[config.mk]
export PLATFORM = asap7
export DESIGN_NAME = sum_block_accumulator_flat
export DESIGN_NICKNAME = d
export VERILOG_FILES = /design/src/rtl/sum_block_accumulator_if.sv /design/src/rtl/sum_block_accumulator.sv /design/src/flat_wrapper.sv
export SDC_FILE = /design/constraint.sdc
export NUM_CORES = 1
export LEC_CHECK = 0
export BUFFER_PORTS_ARGS = -buffer_cell BUFx2_ASAP7_75t_R
export CORE_UTILIZATION = 62
export CORNER = BC
export CTS_CLUSTER_SIZE = 40
export DETAILED_ROUTE_END_ITERATION = 10
export GPL_ROUTABILITY_DRIVEN = 0
export GPL_TIMING_DRIVEN = 0
export PLACE_DENSITY = 0.86
export SLEW_MARGIN = 10
export SYNTH_ARGS = -nofsm -noshare
export SYNTH_HDL_FRONTEND = slang
export SYNTH_SLANG_ARGS = --single-unit
[constraint.sdc]
# times in ps, capacitances in fF
create_clock -name clk -period 650 [get_ports clk]
set_input_delay 65 -clock clk [delete_from_list [all_inputs] [get_ports clk]]
set_output_delay 65 -clock clk [all_outputs]
set_load 1 [all_outputs]
[src/rtl/sum_block_accumulator_if.sv]
// rtl/sum_block_accumulator_if.sv - sum input stream, clear and block-result handshake bundle
interface sum_block_accumulator_if #(
    parameter int IN_W  = 33,
    parameter int ACC_W = 40
);
    logic [IN_W-1:0]  sum_in;
    logic             in_valid;
    logic             in_ready;
    logic             clear;
    logic [ACC_W-1:0] acc_out;
    logic             acc_ovf;
    logic             out_valid;
    logic             out_ready;

    modport master (
        output sum_in, in_valid, clear, out_ready,
        input  in_ready, acc_out, acc_ovf, out_valid
    );

    modport slave (
        input  sum_in, in_valid, clear, out_ready,
        output in_ready, acc_out, acc_ovf, out_valid
    );
endinterface

[src/rtl/sum_block_accumulator.sv]
// rtl/sum_block_accumulator.sv - accumulates COUNT adder sums per block, wrapping total with sticky overflow
module sum_block_accumulator #(
    parameter int IN_W  = 33,
    parameter int ACC_W = 40,
    parameter int COUNT = 4
) (
    input  logic                   clk,
    input  logic                   rst_n,
    sum_block_accumulator_if.slave bus
);
    localparam int CNT_W = (COUNT > 1) ? $clog2(COUNT) : 1;
    localparam logic [CNT_W-1:0] LAST_IDX = CNT_W'(COUNT - 1);

    typedef enum logic [1:0] {
        IDLE  = 2'd0,
        ACCUM = 2'd1,
        HOLD  = 2'd2
    } state_t;

    state_t           state;
    state_t           state_nxt;
    logic [ACC_W-1:0] acc;
    logic             ovf;
    logic [CNT_W-1:0] count;
    logic             accept;
    logic             transfer;
    logic             last;
    logic [ACC_W:0]   sum_ext;

    // Handshakes decode from the state register only, so no input reaches an output combinationally.
    assign accept   = bus.in_valid  && (state == ACCUM);
    assign transfer = bus.out_ready && (state == HOLD);
    assign last     = (count == LAST_IDX);
    assign sum_ext  = {1'b0, acc} + (ACC_W + 1)'(bus.sum_in);

    always_ff @(posedge clk or negedge rst_n) begin
        if (!rst_n) begin
            state <= IDLE;
        end else begin
            state <= state_nxt;
        end
    end

    always_comb begin
        state_nxt = state;
        case (state)
            IDLE:    state_nxt = ACCUM;
            ACCUM:   if (accept && last) state_nxt = HOLD;
            HOLD:    if (transfer) state_nxt = ACCUM;
            default: state_nxt = IDLE;
        endcase
        if (bus.clear) begin
            state_nxt = ACCUM;
        end
    end

    always_comb begin
        bus.in_ready  = (state == ACCUM);
        bus.out_valid = (state == HOLD);
        bus.acc_out   = acc;
        bus.acc_ovf   = ovf;
    end

    // clear outranks both transfer and accept; the sum offered alongside it is dropped.
    always_ff @(posedge clk or negedge rst_n) begin
        if (!rst_n) begin
            acc   <= '0;
            ovf   <= 1'b0;
            count <= '0;
        end else if (bus.clear || transfer) begin
            acc   <= '0;
            ovf   <= 1'b0;
            count <= '0;
        end else if (accept) begin
            acc   <= sum_ext[ACC_W-1:0];
            ovf   <= ovf | sum_ext[ACC_W];
            count <= last ? '0 : count + CNT_W'(1);
        end
    end
endmodule

[src/flat_wrapper.sv]
// flat-port wrapper written by rule: the top's interface ports become plain ports
module sum_block_accumulator_flat 
#(
    parameter int IN_W  = 33,
    parameter int ACC_W = 40,
    parameter int COUNT = 4
)
  (clk, rst_n, bus_sum_in, bus_in_valid, bus_clear, bus_out_ready, bus_in_ready, bus_acc_out, bus_acc_ovf, bus_out_valid);
  sum_block_accumulator_if #(.IN_W(IN_W), .ACC_W(ACC_W)) bus_i ();
  input  logic clk;
  input  logic rst_n;
  input wire logic [$bits(bus_i.sum_in)-1:0] bus_sum_in;
  input wire logic [$bits(bus_i.in_valid)-1:0] bus_in_valid;
  input wire logic [$bits(bus_i.clear)-1:0] bus_clear;
  input wire logic [$bits(bus_i.out_ready)-1:0] bus_out_ready;
  output wire logic [$bits(bus_i.in_ready)-1:0] bus_in_ready;
  output wire logic [$bits(bus_i.acc_out)-1:0] bus_acc_out;
  output wire logic [$bits(bus_i.acc_ovf)-1:0] bus_acc_ovf;
  output wire logic [$bits(bus_i.out_valid)-1:0] bus_out_valid;
  assign bus_i.sum_in = bus_sum_in;
  assign bus_i.in_valid = bus_in_valid;
  assign bus_i.clear = bus_clear;
  assign bus_i.out_ready = bus_out_ready;
  assign bus_in_ready = bus_i.in_ready;
  assign bus_acc_out = bus_i.acc_out;
  assign bus_acc_ovf = bus_i.acc_ovf;
  assign bus_out_valid = bus_i.out_valid;
  sum_block_accumulator #(.IN_W(IN_W), .ACC_W(ACC_W), .COUNT(COUNT)) u_core (.clk(clk), .rst_n(rst_n), .bus(bus_i));
endmodule
# [Yosys cells after proc, flatten, opt, wreduce, memory -nomap -nowiden]
# Index checks and enable logic that the tools add are counted.
[totals] register_bits=45 input_bits=38 output_inout_bits=43 wordCells=30
[classes] addsub=2 eq_ne=5 muxes=11 n_bitwise=1 reduce_logical=7
[op_table] cell="40-bit 2-to-1 mux" count=2
[op_table] cell="40-bit by 33-bit adder with 41-bit output" count=1
[op_table] cell="2-bit 2-to-1 mux" count=6
[op_table] cell="3-bit by 2-bit inequality test with 1-bit output, second input constant" count=2
[op_table] cell="2-bit case mux with 3 select lines" count=1
[op_table] cell="2-bit equality test, second input constant" count=2
[op_table] cell="1-bit logical AND" count=3
[op_table] cell="2-bit by 1-bit adder with 2-bit output, second input constant" count=1
[op_table] cell="2-bit by 1-bit equality test with 1-bit output, second input constant" count=1
[op_table] cell="2-bit logical NOT" count=1
[op_table] cell="1-bit 2-to-1 mux" count=2
[op_table] cell="2-bit AND reduction" count=1
[op_table] cell="2-bit nonzero test" count=1
[op_table] cell="1-bit logical OR" count=1
[op_table] cell="1-bit bitwise OR" count=1

# [Longest topological paths before layout]
# Gate-level depths: netlist of run 1.
[logic_depth] word_depth=6 depth_mapped=12 depth_no_buf=12

# [Worst setup path before layout of run 1]
# OpenSTA, ideal clock, no wires.
[synth_timing] path_type="input to register" startpoint="input bus_sum_in[0]" endpoint="register u_core.acc[26], in the netlist u_core.bus.acc_out[26]" setup_ps=14.6 arrival_time_ps=283.7 required_time_ps=635.4 slack_ps=351.7 path_stages=11 n_path_buf=0 cell_sequence="AND2x2 -> FAx1 -> INVx1 -> MAJx2 -> AO221x1 -> OA211x2 -> OR4x1 -> OR5x1 -> AND4x1 -> XNOR2x1 -> AND2x2"
[synth_between] elab_chain_cells=3
[synth_rtl] item="from (decl)" line="flat_wrapper.sv:12" source="input wire logic [$bits(bus_i.sum_in)-1:0] bus_sum_in;"
[synth_rtl] item="40-bit by 33-bit adder with 41-bit output" line="sum_block_accumulator.sv:34" source="assign sum_ext = {1'b0, acc} + (ACC_W + 1)'(bus.sum_in);"
[synth_rtl] item="40-bit 2-to-1 mux" line="sum_block_accumulator.sv:74" source="end else if (accept) begin"
[synth_rtl] item="40-bit 2-to-1 mux" line="sum_block_accumulator.sv:70" source="end else if (bus.clear || transfer) begin"
[synth_rtl] item="to (signal assigned)" line="sum_block_accumulator.sv:75" source="acc <= sum_ext[ACC_W-1:0];"
[synth_rtl] item="to (decl)" line="sum_block_accumulator.sv:22" source="logic [ACC_W-1:0] acc;"
# No other way between the ends. The select of a mux whose other input is x is not followed.
# A chain may end at the register's enable or synchronous reset.

# [Worst setup path in the final report of run 1]
[layout_timing] startpoint="register u_core.acc[0], in the netlist u_core.bus.acc_out[0]" endpoint="register u_core.acc[20], in the netlist u_core.bus.acc_out[20]"
[layout_between] elab_chain_cells=3
[layout_rtl] item="40-bit by 33-bit adder with 41-bit output" line="sum_block_accumulator.sv:34"
[layout_rtl] item="40-bit 2-to-1 mux" line="sum_block_accumulator.sv:74"
[layout_rtl] item="40-bit 2-to-1 mux" line="sum_block_accumulator.sv:70"
# No other way between the ends. The select of a mux whose other input is x is not followed.

==> metrics, run 1 <==
Synth Cell Area=82.1 um2; Worst EP required=683 ps; Leakage Power=59.1 nW; ANT nets after route=0; root buf cell=BUFx4; Synth async-reset ratio=1.00; slowest stage delay, CP=49 ps; total global routing overflow=0; Crit Path Max Fanout=5; largest net degree at the start of global routing=46; core outline area=130 um2; largest family of logic cells by synthesized area=simple AND/OR/NAND/NOR gates; M3 wire len=1.12 mm; CP Cell Sequence=INVx1 > AND2x2 > FAx1 > INVx1 > MAJx2 > MAJx2 > AO21x1 > AO21x1 > AO21x1 > XNOR2x2 > AND3x1 > OA21x2; time the worst path needs with I/O delays and setup=313 ps; CP Capture Type=register; ys flop type=DFFASRHQNx1; Initial Utilization=0.632; Setup TNS=0 ps; Layout area overhead=13.3%; actual slew at the worst max-slew pin=170 ps; most numerous cell in the Yosys netlist=AND3x1; WL final=2.10 mm; share of cells above drive strength 1=0.432; die width=13.5 um; I/O Pins=81; Clk Latency, worst-skew pair=46 ps; fin. max-slew vios=0; Yosys cell types=45; Tot GR Track Use=0.141; Yosys Warn Count=1; post-DP HPWL=1.66 mm; n_diodes=0; site row count=42; Die ar.=182 um2; largest area contributor in the netlist=DFFASRHQNx1; slowest cell on the critical path=DFFASRHQNx1; 1st-iter DRT viols=159; Die Span Y=13.5 um; synthesized instance count=688; setup violators final=0; min-delay worst type=input port to register; WHS=32.5 ps; clock sink count=45; RSZ-0062 raised after global routing=false; vias per cell=8.11; Setup Skew=3.50 ps; H-tree lvl count=2; CP bufs+invs=2; Nets=855; CP most frequent cell=AO21x1; synth cell count leaders=AND3x1, AND2x2, INVx1; Synth top area share=0.208; Simple-Gate Fraction of Synth Area=0.320; Routed WL per cell=2.33 um; routed via count=7306; DR pass1 iterations=4; Max transition margin=0.469; M4 WL post-DR=244 um; syn avg cell area=0.119 um2; nature of the critical path startpoint=register; post-cts sizing count=0; Reg clk slew, reported paths=22 ps; vias in the first global route=6771; number of port buffers=77; Worst VDD drop=2.22 mV; endpoints failing hold=0; compound-cell area share of the yosys netlist=0.286; # DRC=0; CTS Buffer Depth=2; DRT M2 WL=655 um; Tcrit/Tclk final=0.482; first-pass GRT wire length=3.24 mm; post-synthesis adder-cell area fraction=0.0169; Placed Cells=893; Setup CP Type=register to register; CTS Hold Buffers Added=0; outcome=complete, no violations; pwr/cell area=5610 nW/um2; CTS Buf Count=5; post-synthesis xor/xnor area fraction=0.102; postcts setup bufs=0; FMAX=3190 MHz; sequential area share after synthesis=0.208; max-cap viol count=0; Synth Register Bits=45; Fill cells=728; Synth area leaders=DFFASRHQNx1, XNOR2x2, AND3x1; Data arrival, critical path=346 ps; Worst path top cell family by delay=compound AO/OA/AOI/OAI gates; Finished Layout Cells=901; CTS tree=built
-- where the power goes --
| part | total, W | internal, W | switching (W) |
|---|---|---|---|
| Sequential | 0.000118 | 0.0000945 | 0.0000232 |
| Clock | 0.0000715 | 0.0000312 | 0.0000403 |
| Combinational | 0.000333 | 0.000165 | 0.000168 |
| Total | 0.000522 | 0.000291 | 0.000232 |
-- cells by family after synthesis --
group,count (synthesis)
AO/OA/AOI/OAI,199
buffers and inverters,98
other,1
flip-flops,45
XOR/XNOR,52
adder cells (fa/ha/maj),10
AND/OR/NAND/NOR,283
-- through the flow --
stage	worst slack, ps	util	cell area, um2	power (W)
6_report	337	0.717	93.0	0.000522
5_1_grt	327	0.717	93.0	0.000538
4_1_cts	337	0.717	93.0	0.000519
3_5_place_dp	323	0.709	92.1	0.000448
3_3_place_gp	325	0.709	92.1	0.000443
2_1_floorplan	352	-	84.0	0.000390
-- layout make-up --
type | count | area (um2) | area share
clock inverter | 2 | 0.190 | 0.00204
inverter | 76 | 3.67 | 0.0395
multi-input combinational | 544 | 59.6 | 0.640
tie | 45 | 1.97 | 0.0212
clock buffer | 6 | 0.744 | 0.00799
timing repair buffer | 77 | 5.61 | 0.0603
sequential | 45 | 17.1 | 0.183
buffer | 22 | 1.75 | 0.0188
tap | 84 | 2.45 | 0.0263
-- flip-flops by register name, summed over array words and instances (netlist names) --
name,cells
u_core.state,2
u_core.count,2
u_core.bus.acc_ovf,1
u_core.bus.acc_out,40
-- worst paths after layout --
kind                                                          from                                  to  slack [ps]  depth (start not counted)
worst max-delay path             u_core.bus.acc_out[0]$_DFFE_PN0P_  u_core.bus.acc_out[20]$_DFFE_PN0P_         337                         12
worst min register to register  u_core.bus.acc_out[16]$_DFFE_PN0P_  u_core.bus.acc_out[16]$_DFFE_PN0P_          45                          1
worst min-delay path                                     bus_clear         u_core.state[0]$_DFFE_PN0P_          33                          2
worst max register to register   u_core.bus.acc_out[0]$_DFFE_PN0P_  u_core.bus.acc_out[20]$_DFFE_PN0P_         337                         12
max in group asynchronous                                    rst_n  u_core.bus.acc_out[26]$_DFFE_PN0P_         566                          1
min in group asynchronous                                    rst_n  u_core.bus.acc_out[25]$_DFFE_PN0P_          46                          1
-- placed cells by master, fill, tap and decap left out, drive strengths merged, types with 2 or more instances in the layout --
master / n
AOI21: 13
MAJ: 9
TIEHI: 45
AO31: 2
AOI221: 4
OR4: 17
OA21: 32
DFFASRHQN: 45
AND4: 19
OR5: 6
AND2: 68
OR2: 19
NOR2: 7
AO221: 10
INV: 78
XNOR2: 47
AOI211: 3
BUF: 105
NAND3: 3
AO22: 10
AO211: 3
AND3: 76
OA211: 34
XOR2: 5
AO32: 4
OAI21: 23
NOR3: 5
OR3: 36
OA31: 5
AO21: 52
OA222: 2
AND5: 4
NAND2: 23
-- per-layer routing --
metal | up-vias | global-route usage | share of wire
M5 | 0 | 0.0425 | 0.041
M6 | 0 | 0 | 0
M2 | 3965 | 0.286 | 0.31
M1 | 2698 | - | -
M3 | 570 | 0.317 | 0.53
M4 | 73 | 0.0340 | 0.12
M7 | - | 0 | 0
No activity file was read; power rests on OpenSTA's default activity.
==> run 2, diff against run 1 <==
- ABC_AREA: unset -> 1
- CORE_UTILIZATION: 62 -> 60
- PLACE_DENSITY: 0.86 -> 0.84
- clock period: 650 -> 310 ps (I/O delays scaled with it)
==> run 2 against run 1 <==
Compared with the run above:
- critical path type unchanged
- sequential power rose by 63%
- setup slack got worse by 290 ps
- synthesized area fell by 3.0%
- largest cell class unchanged
- critical endpoint is now u_core.bus.acc_out[34]$_DFFE_PN0P_
==> metrics, run 2 <==
Reg power frac=0.235 (was 0.225); Initial Utilization=0.614 (was 0.632); postcts setup bufs=0 (unchanged); Clock power frac=0.167 (was 0.137); site row count=42 (unchanged); largest area contributor in the netlist=DFFASRHQNx1 (unchanged); most common cell after layout, fill and taps aside=NAND2x1 (was BUFx2); fin. max-slew vios=0 (unchanged); sw power=0.000411 W (was 0.000232 W); core outline area=130 um2 (unchanged); Switching Share=0.505 (was 0.443); CTS Buf Count=5 (unchanged); Worst VDD drop=3.93 mV (was 2.22 mV); FMAX=3850 MHz (was 3190 MHz); Clk Latency, worst-skew pair=47 ps (was 46 ps); RSZ-0062 raised after global routing=false (unchanged); WL final=1.67 mm (was 2.10 mm); max-cap viol count=0 (unchanged); Crit Path Max Fanout=4 (was 5); Tot GR Track Use=0.116 (was 0.141); first-pass GRT wire length=2.71 mm (was 3.24 mm); Synth area leaders=DFFASRHQNx1, NAND2x1, OAI21x1 (was DFFASRHQNx1, XNOR2x2, AND3x1); Worst EP required=346 ps (was 683 ps); pwr/cell area=8970 nW/um2 (was 5610 nW/um2); Data arrival, critical path=296 ps (was 346 ps); CTS Buffer Depth=2 (unchanged); endpoints failing hold=0 (unchanged); Routed WL per cell=1.81 um (was 2.33 um); time the worst path needs with I/O delays and setup=260 ps (was 313 ps); CP Capture Type=register (unchanged); vias per cell=6.76 (was 8.11); Synth async-reset ratio=1.00 (unchanged); vias in the first global route=5954 (was 6771); post-cts sizing count=0 (unchanged); post-DP HPWL=1.40 mm (was 1.66 mm); Fill cells=728 (unchanged); clock sink count=45 (unchanged); H-tree lvl count=2 (unchanged); outcome=complete, no violations (unchanged); nature of the critical path startpoint=register (unchanged); # DRC=0 (unchanged); Die Span Y=13.5 um (about the same); Yosys Warn Count=1 (unchanged); Synth Cell Area=79.7 um2 (was 82.1 um2); Setup TNS=0 ps (unchanged); Nets=876 (was 855); Leakage Power=53.0 nW (was 59.1 nW); sequential area share after synthesis=0.214 (was 0.208); Worst Slack Setup Final=50.1 ps (was 337 ps); routed via count=6232 (was 7306); synth cell count leaders=NAND2x1, INVx1, NOR2x1 (was AND3x1, AND2x2, INVx1); die width=13.5 um (about the same); DR pass1 iterations=4 (unchanged); Max transition margin=0.506 (was 0.469); Synth top area share=0.214 (was 0.208); most frequent cells in the layout=NAND2x1, INVx1, NOR2x1 (was BUFx2, AND3x1, AND2x2); Layout area overhead=14.0% (was 13.3%); most numerous cell in the Yosys netlist=NAND2x1 (was AND3x1); Overall Power=0.000815 W (was 0.000522 W); I/O Pins=81 (unchanged); worst slack at placement=51.2 ps (was 323 ps); share of cells above drive strength 1=0.276 (was 0.432); Combinational Power Share=0.597 (was 0.638); Yosys cell types=32 (was 45); total global routing overflow=0 (unchanged); n_diodes=0 (unchanged); ys flop type=DFFASRHQNx1 (unchanged); 1st-iter DRT viols=77 (was 159); min-delay worst type=input port to register (unchanged); synthesized instance count=704 (was 688); actual slew at the worst max-slew pin=158 ps (was 170 ps); Die ar.=183 um2 (was 182 um2); Largest register FFs=40 (unchanged); setup violators final=0 (unchanged); Pint=0.000403 W (was 0.000291 W); syn avg cell area=0.113 um2 (was 0.119 um2); Synth Register Bits=45 (unchanged); Tcrit/Tclk final=0.838 (was 0.482); Setup CP Type=register to register (unchanged); ANT nets after route=0 (unchanged); root buf cell=BUFx4 (unchanged); Setup Skew=3.87 ps (was 3.50 ps); FF-to-FF setup slack=50 ps (was 337 ps); largest net degree at the start of global routing=46 (unchanged); CTS Hold Buffers Added=1 (was 0); CTS tree=built (unchanged); number of port buffers=80 (was 77); Reg clk slew, reported paths=23 ps (was 22 ps)
[run 2: cell count changes after synthesis, moves of 39 or more]
cell | previous run | this run
INVx1 | 56 | 95
AOI21x1 | 13 | 53
NAND2x1 | 23 | 120
OAI21x1 | 23 | 72
AND3x1 | 76 | 12
NOR2x1 | 7 | 93
[run 2: worst max-delay path, cell delays in order (launching register included)]
cell	delay, ps
DFFASRHQNx1	58
INVx2	17
FAx1	34
NOR3x1	24
OAI21x1	27
OAI21x1	18
AOI21x1	21
NOR2x1	12
OAI21x1	13
OAI21x1	12
NOR2x2	8
[run 2: cells by family (layout without fill, tap and decap cells)]
group | count (synthesis) | after routing | share of synthesized area
fa+ha+maj | 3 | 3 | 0.00586
xor+xnor | 44 | 44 | 0.0891
other cells | 1 | 45 | 0.000549
simple gates | 291 | 291 | 0.336
buf+inv | 122 | 212 | 0.0767
compound gates | 198 | 198 | 0.278
flops | 45 | 45 | 0.214
[run 2: final cells by class]
cell class	count	area, um2	area share
plain buffers	9	0.875	0.00963
tie cells	45	1.97	0.0217
repair buffers	82	5.98	0.0658
inverters	113	5.23	0.0576
clock buffers	5	0.510	0.00562
flip-flops and latches	45	17.1	0.188
well taps	84	2.45	0.0270
multi-input cells	536	56.4	0.622
clock inverters	3	0.292	0.00321
[run 2: power by group through the flow]
stage	combinational [W]	sequential, W	clock, W
after floorplan	0.000403	0.000194	0
after global placement	0.000478	0.000195	0
after detailed placement	0.000484	0.000197	0
after CTS	0.000486	0.000192	0.000139
after global routing	0.000507	0.000193	0.000144
final	0.000486	0.000192	0.000136
[run 2: final timing paths]
| kind | startpoint | endpoint | depth (start not counted) |
|---|---|---|---|
| setup / recovery | u_core.bus.acc_out[1]$_DFFE_PN0P_ | u_core.bus.acc_out[34]$_DFFE_PN0P_ | 10 |
| hold / removal | bus_sum_in[0] | u_core.bus.acc_out[0]$_DFFE_PN0P_ | 3 |
| setup reg to reg | u_core.bus.acc_out[1]$_DFFE_PN0P_ | u_core.bus.acc_out[34]$_DFFE_PN0P_ | 10 |
| hold reg to reg | u_core.bus.acc_out[21]$_DFFE_PN0P_ | u_core.bus.acc_out[21]$_DFFE_PN0P_ | 1 |
| max in group asynchronous | rst_n | u_core.bus.acc_out[7]$_DFFE_PN0P_ | 1 |
| min in group asynchronous | rst_n | u_core.bus.acc_out[27]$_DFFE_PN0P_ | 1 |
[run 2: layer usage]
metal | share of wire | global-route usage | vias up | wire [um]
M7 | 0 | 0 | - | 0
M6 | 0 | 0 | 0 | 0
M5 | 0.036 | 0.0321 | 0 | 61
M4 | 0.11 | 0.0298 | 59 | 180
M3 | 0.52 | 0.248 | 333 | 862
M2 | 0.34 | 0.250 | 3386 | 568
M1 | - | - | 2454 | -
[run 2: through the flow]
stage          cell area [um2]  hold WS (ps)  instances  utilization
3_3_place_gp              89.9          41.4        912        0.692
6_report                  90.8          12.5        922        0.699
2_1_floorplan             81.6          14.1        748            -
3_5_place_dp              89.9          41.5        912        0.692
4_1_cts                   90.7         0.477        921        0.699
5_1_grt                   90.8          10.1        922        0.699
